===== config.mk =====
export PLATFORM = asap7
export DESIGN_NAME = sync_sequencer
export DESIGN_NICKNAME = d
export VERILOG_FILES = /design/src/rtl/sync_sequencer.sv
export SDC_FILE = /design/constraint.sdc
export NUM_CORES = 1
export LEC_CHECK = 0
export BUFFER_PORTS_ARGS = -buffer_cell BUFx3_ASAP7_75t_R
export CORE_AREA = 1 1 12.4 12.6
export CORNER = TC
export CTS_CLUSTER_DIAMETER = 20
export DETAILED_ROUTE_END_ITERATION = 16
export DIE_AREA = 0 0 13.4 13.6
export PLACE_DENSITY = 0.63
export SLEW_MARGIN = 20
export SYNTH_ARGS = -nofsm -noshare
export SYNTH_HDL_FRONTEND = slang
export SYNTH_SLANG_ARGS = --single-unit

===== constraint.sdc =====
# times in ps, capacitances in fF
create_clock -name clock -period 430 [get_ports clock]
set_input_delay 43 -clock clock [delete_from_list [all_inputs] [get_ports clock]]
set_output_delay 43 -clock clock [all_outputs]
set_load 2 [all_outputs]

===== src/rtl/sync_sequencer.sv =====
// Arm / fire / wire-contact / trigger sequencer for the synchronization block.
// Inputs are synchronized here; all outputs come straight from flops.
module sync_sequencer #(
  parameter int SYNC_STAGES  = 2,
  parameter int CNT_W        = 24,
  parameter int DET_DELAY    = 240_000,
  parameter int DET_WIDTH    = 500,
  parameter int DEBOUNCE     = 50,
  parameter int WIRE_TIMEOUT = 100_000,
  parameter int TRIG_WIDTH   = 50
) (
  input  logic       clock,
  input  logic       reset,
  input  logic       start,
  input  logic       fg_opto,
  input  logic       wire_sensor,
  input  logic       detector_ready,
  output logic       detonator_triggered,
  output logic       output_trigger,
  output logic       busy,
  output logic [2:0] state,
  output logic [1:0] error
);

  typedef enum logic [2:0] {
    IDLE      = 3'd0,
    ARMED     = 3'd1,
    DET_WAIT  = 3'd2,
    DET_FIRE  = 3'd3,
    WIRE_WAIT = 3'd4,
    TRIG      = 3'd5,
    HOLD      = 3'd6
  } state_t;

  localparam logic [CNT_W:0]   DELAY_END   = (CNT_W+1)'(DET_DELAY);
  localparam logic [CNT_W:0]   WIDTH_END   = (CNT_W+1)'(DET_WIDTH);
  localparam logic [CNT_W:0]   TIMEOUT_END = (CNT_W+1)'(WIRE_TIMEOUT);
  localparam logic [CNT_W:0]   TRIG_END    = (CNT_W+1)'(TRIG_WIDTH);
  localparam logic [CNT_W-1:0] DEB_END     = CNT_W'(DEBOUNCE);
  localparam logic [CNT_W-1:0] CNT_ONE     = {{(CNT_W-1){1'b0}}, 1'b1};
  localparam logic [CNT_W-1:0] CNT_MAX     = {CNT_W{1'b1}};

  logic [SYNC_STAGES-1:0] start_sync_r;
  logic [SYNC_STAGES-1:0] fg_sync_r;
  logic [SYNC_STAGES-1:0] wire_sync_r;
  logic [SYNC_STAGES-1:0] ready_sync_r;
  logic                   start_prev_r;
  logic                   fg_prev_r;

  logic                   start_rise_s;
  logic                   fg_rise_s;
  logic                   wire_lvl_s;
  logic                   ready_lvl_s;

  state_t                 state_r;
  state_t                 state_next_s;
  logic [CNT_W-1:0]       cnt_r;
  logic [CNT_W:0]         cnt_plus_s;
  logic                   cnt_clear_s;
  logic [CNT_W-1:0]       deb_r;
  logic                   deb_done_s;
  logic                   fell_r;
  logic                   fell_next_s;
  logic [1:0]             err_r;
  logic [1:0]             err_next_s;
  logic                   det_r;
  logic                   trig_r;
  logic                   busy_r;

  // Synchronizer chains plus the previous synchronized level for edge detection
  always_ff @(posedge clock) begin
    if (!reset) begin
      start_sync_r <= {SYNC_STAGES{1'b0}};
      fg_sync_r    <= {SYNC_STAGES{1'b0}};
      wire_sync_r  <= {SYNC_STAGES{1'b0}};
      ready_sync_r <= {SYNC_STAGES{1'b0}};
      start_prev_r <= 1'b0;
      fg_prev_r    <= 1'b0;
    end else begin
      start_sync_r <= {start_sync_r[SYNC_STAGES-2:0], start};
      fg_sync_r    <= {fg_sync_r[SYNC_STAGES-2:0], fg_opto};
      wire_sync_r  <= {wire_sync_r[SYNC_STAGES-2:0], wire_sensor};
      ready_sync_r <= {ready_sync_r[SYNC_STAGES-2:0], detector_ready};
      start_prev_r <= start_sync_r[SYNC_STAGES-1];
      fg_prev_r    <= fg_sync_r[SYNC_STAGES-1];
    end
  end

  assign start_rise_s = start_sync_r[SYNC_STAGES-1] & ~start_prev_r;
  assign fg_rise_s    = fg_sync_r[SYNC_STAGES-1] & ~fg_prev_r;
  assign wire_lvl_s   = wire_sync_r[SYNC_STAGES-1];
  assign ready_lvl_s  = ready_sync_r[SYNC_STAGES-1];

  // cnt_plus is one bit wider so the end compares stay exact even when saturated
  assign cnt_plus_s = {1'b0, cnt_r} + {{CNT_W{1'b0}}, 1'b1};
  assign deb_done_s = (deb_r >= DEB_END);

  // Next-state, counter-clear, error and HOLD sub-phase decisions
  always_comb begin
    state_next_s = state_r;
    err_next_s   = err_r;
    fell_next_s  = fell_r;
    cnt_clear_s  = 1'b0;
    case (state_r)
      IDLE: begin
        if (start_rise_s) begin
          if (ready_lvl_s) begin
            state_next_s = ARMED;
            err_next_s   = 2'd0;
          end else begin
            err_next_s   = 2'd1;
          end
        end else begin
          state_next_s = IDLE;
        end
      end
      ARMED: begin
        if (fg_rise_s) begin
          state_next_s = DET_WAIT;
          cnt_clear_s  = 1'b1;
        end else begin
          state_next_s = ARMED;
        end
      end
      DET_WAIT: begin
        if (cnt_plus_s == DELAY_END) begin
          state_next_s = DET_FIRE;
          cnt_clear_s  = 1'b1;
        end else begin
          state_next_s = DET_WAIT;
        end
      end
      DET_FIRE: begin
        if (cnt_plus_s == WIDTH_END) begin
          state_next_s = WIRE_WAIT;
        end else begin
          state_next_s = DET_FIRE;
        end
      end
      WIRE_WAIT: begin
        if (deb_done_s) begin
          state_next_s = TRIG;
          cnt_clear_s  = 1'b1;
        end else if (cnt_plus_s >= TIMEOUT_END) begin
          state_next_s = IDLE;
          err_next_s   = 2'd2;
        end else begin
          state_next_s = WIRE_WAIT;
        end
      end
      TRIG: begin
        if (cnt_plus_s == TRIG_END) begin
          state_next_s = HOLD;
          fell_next_s  = 1'b0;
        end else begin
          state_next_s = TRIG;
        end
      end
      HOLD: begin
        if (!fell_r) begin
          if (!ready_lvl_s) begin
            fell_next_s = 1'b1;
          end else begin
            fell_next_s = 1'b0;
          end
        end else if (ready_lvl_s) begin
          state_next_s = IDLE;
        end else begin
          state_next_s = HOLD;
        end
      end
      default: begin
        state_next_s = IDLE;
      end
    endcase
    if ((state_next_s == IDLE) || (state_next_s == ARMED)) begin
      cnt_clear_s = 1'b1;
    end else begin
      cnt_clear_s = cnt_clear_s;
    end
  end

  // Shared saturating delay counter and wire-contact debounce counter
  always_ff @(posedge clock) begin
    if (!reset) begin
      cnt_r <= {CNT_W{1'b0}};
      deb_r <= {CNT_W{1'b0}};
    end else begin
      if (cnt_clear_s) begin
        cnt_r <= {CNT_W{1'b0}};
      end else if (cnt_r != CNT_MAX) begin
        cnt_r <= cnt_r + CNT_ONE;
      end else begin
        cnt_r <= cnt_r;
      end
      if ((state_r == WIRE_WAIT) && wire_lvl_s) begin
        deb_r <= (deb_r != CNT_MAX) ? (deb_r + CNT_ONE) : deb_r;
      end else begin
        deb_r <= {CNT_W{1'b0}};
      end
    end
  end

  // State register and outputs, decoded from the next state so they align with it
  always_ff @(posedge clock) begin
    if (!reset) begin
      state_r <= IDLE;
      fell_r  <= 1'b0;
      err_r   <= 2'd0;
      det_r   <= 1'b0;
      trig_r  <= 1'b0;
      busy_r  <= 1'b0;
    end else begin
      state_r <= state_next_s;
      fell_r  <= fell_next_s;
      err_r   <= err_next_s;
      det_r   <= (state_next_s == DET_FIRE);
      trig_r  <= (state_next_s == TRIG);
      busy_r  <= (state_next_s != IDLE);
    end
  end

  assign detonator_triggered = det_r;
  assign output_trigger      = trig_r;
  assign busy                = busy_r;
  assign state               = state_r;
  assign error               = err_r;

endmodule


==> flow_summary.toml, run 1 <==
[grt]
track_usage = 0.0636
grt.overflow.total = 0
grt_pass1_wl_um = 1490
grt_pass1_vias = 3378
grt_max_degree = 39

[route]
routed_wl_um = 895
m2_length_um = 384
firstDrtPassIters = 2
drc = 0
drtIter0Drc = 63
ant_nets = 0
wl_m4_um = 53
wire_per_inst_um = 1.71
viasPerCell = 6.96
via_count = 3638
wl_m3_um = 436

[timing]
hold_slack_ps = 10.4
finalCriticalPeriod_ps = 418
setup-tns-final_ps = 0
slew_violations = 0
hold_viol_final = 0
setup_violations = 0
fin_skew_ps = 4.47
tightest_slew_ps = 163
maxSlewHeadroom = 0.489
fmax_ghz = 2.39
period_share = 0.972
grt_setup_unrepaired = "false"

[cts]
cts_max_level = 3
tritoncts = "done"
cts_sinks = 67
insertion_delay_ps = 64
clk_pin_slew_ps = 24
numCtsBuffers = 9
cts-root-buf = "BUFx4"
clockBufferDepth = 2

[min_path]
min_to = "wire_sync_r[0]"
min-delay-start = "wire_sensor"
worst_hold_path_type = "input pin to flop"
hold_depth = 3

[final_layout]
final_cell_mix = "DFFHQNx1, BUFx3, AND3x1"
fill_cells = 656
drive_above_1_share = 0.403
final_common_cell = "DFFHQNx1"
nets = 440
post-route-util = 0.461
syn_to_final_growth_pct = 13.3
stdcell_count = 523
diodes = 0

[floorplan]
die-area_um2 = 182
coreArea_um2 = 129
ios = 14
die_w_um = 13.4
start_util = 0.406
rows = 42
fp.dieH_um = 13.6

[place]
io_buffers = 13
dp_cells = 501
gp_congestion = 0.545
place_hpwl_um = 640

[power_and_ir_drop]
p_sw_uw = 84.1
pwr-share-comb = 0.064
max-vdd-ir-drop_uv = 2020
p_leak_nw = 62.9
p_sw_frac = 0.247
power_density_mw_per_mm2 = 5760
seqPwrFrac = 0.549
p_total_uw = 341
clock_power_share = 0.388
internal_power_uw = 257

[synthesis]
synth_seq_cells = 67
yosys.cell_types.count = 35
synth-seq-area-share = 0.374
synth_warnings = 1
synthCells = 394
postSynthAreaPerCell_um2 = 0.133
mappedNetlistArea_um2 = 52.3
syn_nets = 400

[setup_path]
path_class = "flop to flop"
critical_path.most_common_cell = "BUFx3"
r2r_cells = 10
ff2ff_setup_slack_ps = 12
r2r-start = "cnt_r[4]"
end_kind = "flop"
path_cells = "OR5x1 -> OR4x2 -> BUFx3 -> XOR2x2 -> NOR3x1 -> AO21x1 -> AO21x2 -> OR5x2 -> BUFx3 -> AND4x2"
cp_max_fo = 11
worst_ep_arrival_time_ps = 477
r2r-end = "cnt_r[15]"
critPathLaunchType = "flop"
slowest_stage = "OR5x2"
critical_path.max_stage_delay_ps = 58
crit_required_ps = 489

[status]
status = "complete, no violations"

[flow_run]
max_cap_violations = 0
==> power groups by stage <==
| stage | clock network [mW] | registers (mW) | logic (mW) |
|---|---|---|---|
| after floorplan | 0 | 0.195 | 0.0168 |
| after global placement | 0 | 0.195 | 0.0209 |
| after detailed placement | 0 | 0.195 | 0.0210 |
| after CTS | 0.135 | 0.187 | 0.0217 |
| after global routing | 0.140 | 0.187 | 0.0226 |
| final | 0.132 | 0.187 | 0.0217 |
==> how the worst max path moves through the flow <==
stage                  start  slack [ps]  cells past startpoint        end
floorplan           cnt_r[6]         -15                     11       busy
global placement    cnt_r[4]          10                     10  cnt_r[15]
detailed placement  cnt_r[4]           4                     10  cnt_r[23]
CTS                 cnt_r[4]           4                     10  cnt_r[21]
global route        cnt_r[4]           2                     10  cnt_r[15]
finish              cnt_r[4]          12                     10  cnt_r[15]
==> Yosys cell counts <==
library cell	number	area, um^2
DFFHQNx1	67	19.5
AND3x1	31	2.71
OA21x2	27	2.76
OR3x1	26	2.27
INVx1	24	1.05
BUFx2	19	1.39
AND2x2	18	1.57
OAI21x1	18	2.10
NOR2x1	17	1.49
AO21x1	15	1.31
OR4x1	15	1.53
OR2x2	14	1.22
AND4x1	13	1.33
XOR2x2	13	2.08
NAND2x1	12	1.05
OA211x2	7	0.816
OR5x1	7	0.816
XNOR2x2	7	1.12
AND4x2	6	0.700
NOR3x1	6	0.962
AND3x2	4	0.408
AOI21x1	4	0.467
BUFx6f	4	0.583
AND5x1	3	0.350
OA31x2	3	0.656
AO21x2	2	0.204
AOI211x1	2	0.350
BUFx3	2	0.175
OAI22x1	2	0.292
AND5x2	1	0.292
AO32x1	1	0.117
NAND3x1	1	0.160
OA22x2	1	0.146
OR4x2	1	0.117
OR5x2	1	0.131
==> through the flow <==
step	setup WS (ps)	cell area (um^2)
global placement	10.3	56.8
floorplan	-15.4	52.3
detailed placement	3.98	56.8
CTS	3.89	58.9
finish	12.0	59.2
global route	1.89	59.2
==> area by class of cell <==
cell class | count | area, um^2 | share of cell area
clock buffer | 12 | 1.36 | 0.0229
timing repair buffer | 54 | 4.78 | 0.0807
multi-input combinational | 278 | 29.7 | 0.501
inverter | 24 | 1.05 | 0.0177
sequential | 67 | 19.5 | 0.330
tap | 84 | 2.45 | 0.0414
clock inverter | 4 | 0.379 | 0.00640
==> sequential cells by signal, summed over array words and instances, names as in the netlist <==
signal,flops
busy,1
cnt_r,24
deb_r,24
detonator_triggered,1
error,2
fell_r,1
fg_prev_r,1
fg_sync_r,2
output_trigger,1
ready_sync_r,2
start_prev_r,1
start_sync_r,2
state,3
wire_sync_r,2
==> layer usage <==
metal | global-route usage | share of wire
M4 | 0.0207 | 0.059
M2 | 0.145 | 0.43
M6 | 0 | 0
M5 | 0.0222 | 0.022
M7 | 0 | 0
M3 | 0.123 | 0.49
==> timing repair <==
item	4_1_cts	5_1_grt
resized for setup	0	5
endpoints found under the setup margin	0	20
hold buffers	4	0
setup buffers	0	2
hold endpoints to repair	4	0
==> kinds of logic after synthesis <==
| kind of cell | synth area share |
|---|---|
| flops | 0.374 |
| compound gates | 0.176 |
| simple gates | 0.327 |
| buf+inv | 0.0611 |
| xor+xnor | 0.0614 |
==> critical path, delay by kind of cell, from the launching register on <==
kind	cells	cell delay, ps
and+or+nand+nor	5	210
DFF	1	55
buffers and inverters	2	54
AOI/OAI and AO/OA	2	51
xor gates and xnor gates	1	41
Power figures use the tool's default switching activity.
==> run 2, diff against run 1 <==
==> constraint.sdc (replaced) <==
# times in ps, capacitances in fF
create_clock -name clock -period 370 [get_ports clock]
set_input_delay 37 -clock clock [delete_from_list [all_inputs] [get_ports clock]]
set_output_delay 37 -clock clock [all_outputs]
set_load 2 [all_outputs]
==> flow_summary.toml, run 2 (synthesis gave the netlist of run 1 again) <==
[floorplan]
start_util = 0.406
die_w_um = 13.4
ios = 14
die-area_um2 = 182
coreArea_um2 = 129
rows = 42
fp.dieH_um = 13.6

[final_layout]
fill_cells = 646
nets = 492
syn_to_final_growth_pct = 24.3
final_common_cell = "BUFx3"
post-route-util = 0.505
final_cell_mix = "BUFx3, DFFHQNx1, AND3x1"
drive_above_1_share = 0.468
diodes = 0

[place]
preCtsSetupSlack_ps = -40.6
gp_congestion = 0.545
io_buffers = 13
place_hpwl_um = 716

[timing]
setup_violations = 31
tightest_slew_ps = 166
grt_setup_unrepaired = "true"
fin_skew_ps = 3.91
slew_violations = 0
fmax_ghz = 2.42
worst_slack_ps = -42.4
finalCriticalPeriod_ps = 412
hold_viol_final = 0
period_share = 1.11
maxSlewHeadroom = 0.481

[cts]
cts-root-buf = "BUFx4"
cts_max_level = 3
tritoncts = "done"
cts_sinks = 67
clk_pin_slew_ps = 23
numCtsBuffers = 9
insertion_delay_ps = 63
clockBufferDepth = 2

[setup_path]
r2r_cells = 9
cp_max_fo = 13
crit_required_ps = 429
path_cells = "OR5x1 -> OR4x1 -> OR4x1 -> OA22x2 -> AND4x1 -> AO21x2 -> OR5x2 -> BUFx6f -> AND3x1"
ff2ff_setup_slack_ps = -42
critPathLaunchType = "flop"
path_class = "flop to flop"
critical_path.max_stage_delay_ps = 63
worst_ep_arrival_time_ps = 471
slowest_stage = "OR5x2"
end_kind = "flop"
critical_path.most_common_cell = "OR4x1"

[route]
wl_m3_um = 476
m2_length_um = 430
routed_wl_um = 988
wire_per_inst_um = 1.72
drtIter0Drc = 57
wl_m4_um = 58
viasPerCell = 6.73
firstDrtPassIters = 3
ant_nets = 0
drc = 0
via_count = 3870

[status]
failed_checks = "negative setup slack"
status = "finished, violations left"

[grt]
grt_pass1_vias = 3600
track_usage = 0.0690
grt_pass1_wl_um = 1610
grt.overflow.total = 0
grt_max_degree = 38

[power_and_ir_drop]
power_density_mw_per_mm2 = 6630
p_leak_nw = 76.2
p_total_uw = 431
max-vdd-ir-drop_uv = 2860

[flow_run]
max_cap_violations = 0

[min_path]
worst_hold_path_type = "input pin to flop"
hold_depth = 3
run 2: worst max-delay path, delay by kind of cell, from the launching register on:
kind	cells	cell delay, ps
AND/OR/NAND/NOR	6	263
flip-flops	1	56
buffers and inverters	1	28
AO/OA/AOI/OAI	2	58
run 2: metal layers:
metal	up-vias	track usage	share of wire
M7	-	0	0
M6	0	0	0
M5	0	0.0245	0.022
M4	26	0.0191	0.059
M3	128	0.132	0.48
M2	2124	0.161	0.44
M1	1592	-	-
run 2: area by class of cell:
| class | instances | area (um^2) | area share |
|---|---|---|---|
| Multi-Input combinational cell | 278 | 29.9 | 0.461 |
| Sequential cell | 67 | 19.5 | 0.301 |
| Timing Repair Buffer | 106 | 9.81 | 0.151 |
| Tap cell | 84 | 2.45 | 0.0377 |
| Clock buffer | 15 | 2.11 | 0.0325 |
| Inverter | 24 | 1.05 | 0.0162 |
| Clock inverter | 1 | 0.0729 | 0.00112 |
run 2: repair_timing:
action / CTS / global route
setup buffers: 1 / 6
setup endpoints to repair: 29 / 33
endpoints found under the hold margin: 4 / 0
hold buffers: 4 / 0
gates cloned: 0 / 2
gates resized for setup: 4 / 9
pin swaps: 4 / 12
run 2: path summary, 6_finish.rpt:
check / endpoint / from
max: cnt_r[8] / cnt_r[0]
min: fg_sync_r[0] / fg_opto
max reg2reg: cnt_r[8] / cnt_r[0]
min reg2reg: start_sync_r[1] / start_sync_r[0]
run 2: report_power, final:
part           internal, mW  switching (mW)  total, mW
clock network         0.109          0.0774      0.186
registers             0.216         0.00117      0.218
logic                0.0126          0.0144     0.0271
run 2: stage by stage:
step	TNS, ps	instances	cell area [um^2]	hold slack [ps]
after global placement	-915	546	61.1	49.1
final	-1115	575	65.0	7.56
after global routing	-1451	575	65.0	1.60
after CTS	-1038	567	63.9	4.75
after detailed placement	-1009	546	61.1	49.4
after floorplan	-1814	394	52.6	43.0
==> run 3, diff against run 2 <==
--- a/config.mk
+++ b/config.mk
@@ -5,12 +5,14 @@
 export SDC_FILE = /design/constraint.sdc
 export NUM_CORES = 1
 export LEC_CHECK = 0
-export BUFFER_PORTS_ARGS = -buffer_cell BUFx3_ASAP7_75t_R
-export CORE_AREA = 1 1 12.4 12.6
+export ABC_AREA = 1
+export BUFFER_PORTS_ARGS = -buffer_cell BUFx4_ASAP7_75t_R
+export CAP_MARGIN = 10
+export CORE_AREA = 1 1 13.6 13.8
 export CORNER = TC
 export CTS_CLUSTER_DIAMETER = 20
 export DETAILED_ROUTE_END_ITERATION = 16
-export DIE_AREA = 0 0 13.4 13.6
+export DIE_AREA = 0 0 14.6 14.8
 export PLACE_DENSITY = 0.63
 export SLEW_MARGIN = 20
 export SYNTH_ARGS = -nofsm -noshare
==> flow_summary.toml, run 3 <==
[cts]
cts-root-buf = "BUFx4"
numCtsBuffers = 9
tritoncts = "done"
insertion_delay_ps = 63
cts_sinks = 67
clockBufferDepth = 2
cts_max_level = 3
clk_pin_slew_ps = 22

[route]
m2_length_um = 458
drc = 0
ant_nets = 0
drtIter0Drc = 58
wl_m3_um = 591
firstDrtPassIters = 4
wire_per_inst_um = 1.55
via_count = 4331
routed_wl_um = 1120
wl_m4_um = 49
viasPerCell = 5.99

[timing]
tightest_slew_ps = 70.8
slew_violations = 0
fin_skew_ps = 4.37
fmax_ghz = 2.50
setup-tns-final_ps = -687
finalCriticalPeriod_ps = 400
worst_slack_ps = -29.9
hold_viol_final = 0
maxSlewHeadroom = 0.779
setup_violations = 28
period_share = 1.08
hold_slack_ps = 9.06
grt_setup_unrepaired = "true"

[power_and_ir_drop]
p_leak_nw = 84.9
max-vdd-ir-drop_uv = 2300
power_density_mw_per_mm2 = 5410

[synthesis]
syn_nets = 518
synth_commonest_cells = "INVx1, DFFHQNx1, NOR2x1"
synth-seq-area-share = 0.305
postSynthAreaPerCell_um2 = 0.125
synth_seq_cells = 67
synth_area_leaders = "DFFHQNx1, NOR2x1, NOR2x2"
synthCells = 512
synth_top_area_share = 0.305
synth_top_cell_by_area = "DFFHQNx1"
mappedNetlistArea_um2 = 64.1
synth_most_common_cell = "INVx1"
yosys.cell_types.count = 30
synth_warnings = 1
ys_async_sr_fraction = 0
yosys_most_used_dff = "DFFHQNx1"

[floorplan]
rows = 47
coreArea_um2 = 159
fp.dieH_um = 14.8
die-area_um2 = 216
die_w_um = 14.6
start_util = 0.403
ios = 14

[final_layout]
drive_above_1_share = 0.415
syn_to_final_growth_pct = 22.9
fill_cells = 794
nets = 631
final_cell_mix = "BUFx3, INVx1, DFFHQNx1"
post-route-util = 0.495
diodes = 0
final_common_cell = "BUFx3"
stdcell_count = 723

[grt]
grt_pass1_vias = 4251
grt.overflow.total = 0
track_usage = 0.0693
grt_pass1_wl_um = 1910
grt_max_degree = 19

[place]
gp_congestion = 0.527
io_buffers = 13
dp_cells = 690
place_hpwl_um = 907

[setup_path]
critPathLaunchType = "flop"
cp_max_fo = 7
end_kind = "flop"
path_class = "flop to flop"
crit_required_ps = 420
worst_ep_arrival_time_ps = 450

[flow_run]
max_cap_violations = 0

[status]
failed_checks = "negative setup slack"
status = "finished, violations left"

[min_path]
worst_hold_path_type = "input pin to flop"
## run 3: final timing paths
kind | slack, ps | start | depth (start not counted) | endpoint
max | -30 | cnt_r[7] | 16 | cnt_r[17]
min | 9 | reset | 2 | fell_r
max reg2reg | -30 | cnt_r[7] | 16 | cnt_r[17]
min reg2reg | 49 | start_sync_r[0] | 1 | start_sync_r[1]
## run 3: report_power, final
part | switching, mW | internal, mW | total, mW
logic | 0.00397 | 0.00450 | 0.00853
clock network | 0.0785 | 0.123 | 0.202
registers | 0.000827 | 0.214 | 0.215
## run 3: timing repair
action | CTS | global route
endpoints found under the hold margin | 4 | 0
cloned | 1 | 0
pin swaps | 26 | 28
gates resized for setup | 11 | 7
setup buffers | 7 | 6
hold buffers | 4 | 0
setup endpoints to repair | 32 | 33
## run 3: area by class of cell
| cell class | instances | area, um^2 | share of cell area |
|---|---|---|---|
| repair buffers | 111 | 10.2 | 0.130 |
| inverters | 76 | 3.46 | 0.0439 |
| multi-input cells | 360 | 40.4 | 0.513 |
| clock inverters | 1 | 0.0729 | 0.000926 |
| well taps | 94 | 2.74 | 0.0348 |
| clock buffers | 14 | 2.27 | 0.0289 |
| flip-flops and latches | 67 | 19.5 | 0.248 |
## run 3: critical path, cell delays in order, from the launching register on
cell,delay [ps]
DFFHQNx1,62
BUFx3,26
NOR2x2,12
NAND2x2,17
NOR2x2,18
NAND2x2,27
INVx3,17
NAND2x2,16
NAND2x1,14
NAND2x1,21
NOR3x1,22
NAND3x1,21
AOI21x1,19
NAND2x2,16
OAI21x1,25
BUFx6f,35
NOR2x2,12
## run 3: kinds of logic (layout without fill, tap and decap cells)
group                  after synthesis  count (layout)  share of synthesized area
buffers and inverters               85             202                     0.0733
XOR/XNOR                            22              22                     0.0551
AO/OA/AOI/OAI                       80              80                      0.139
flip-flops                          67              67                      0.305
AND/OR/NAND/NOR                    258             258                      0.427
## run 3: through the flow
stage               total power [mW]  worst slack [ps]  cell area, um^2
CTS                            0.428             -32.7             77.9
floorplan                      0.230             -53.8             64.0
global route                   0.435             -46.6             78.7
detailed placement             0.232             -35.0             74.1
global placement               0.232             -30.1             74.1
finish                         0.426             -29.9             78.7
## run 3: metal layers
layer,vias up,part of all wire,track usage
M6,0,0,0
M1,1847,-,-
M5,0,0.020,0.0226
M3,112,0.53,0.149
M2,2348,0.41,0.148
M7,-,0,0
M4,24,0.044,0.0150
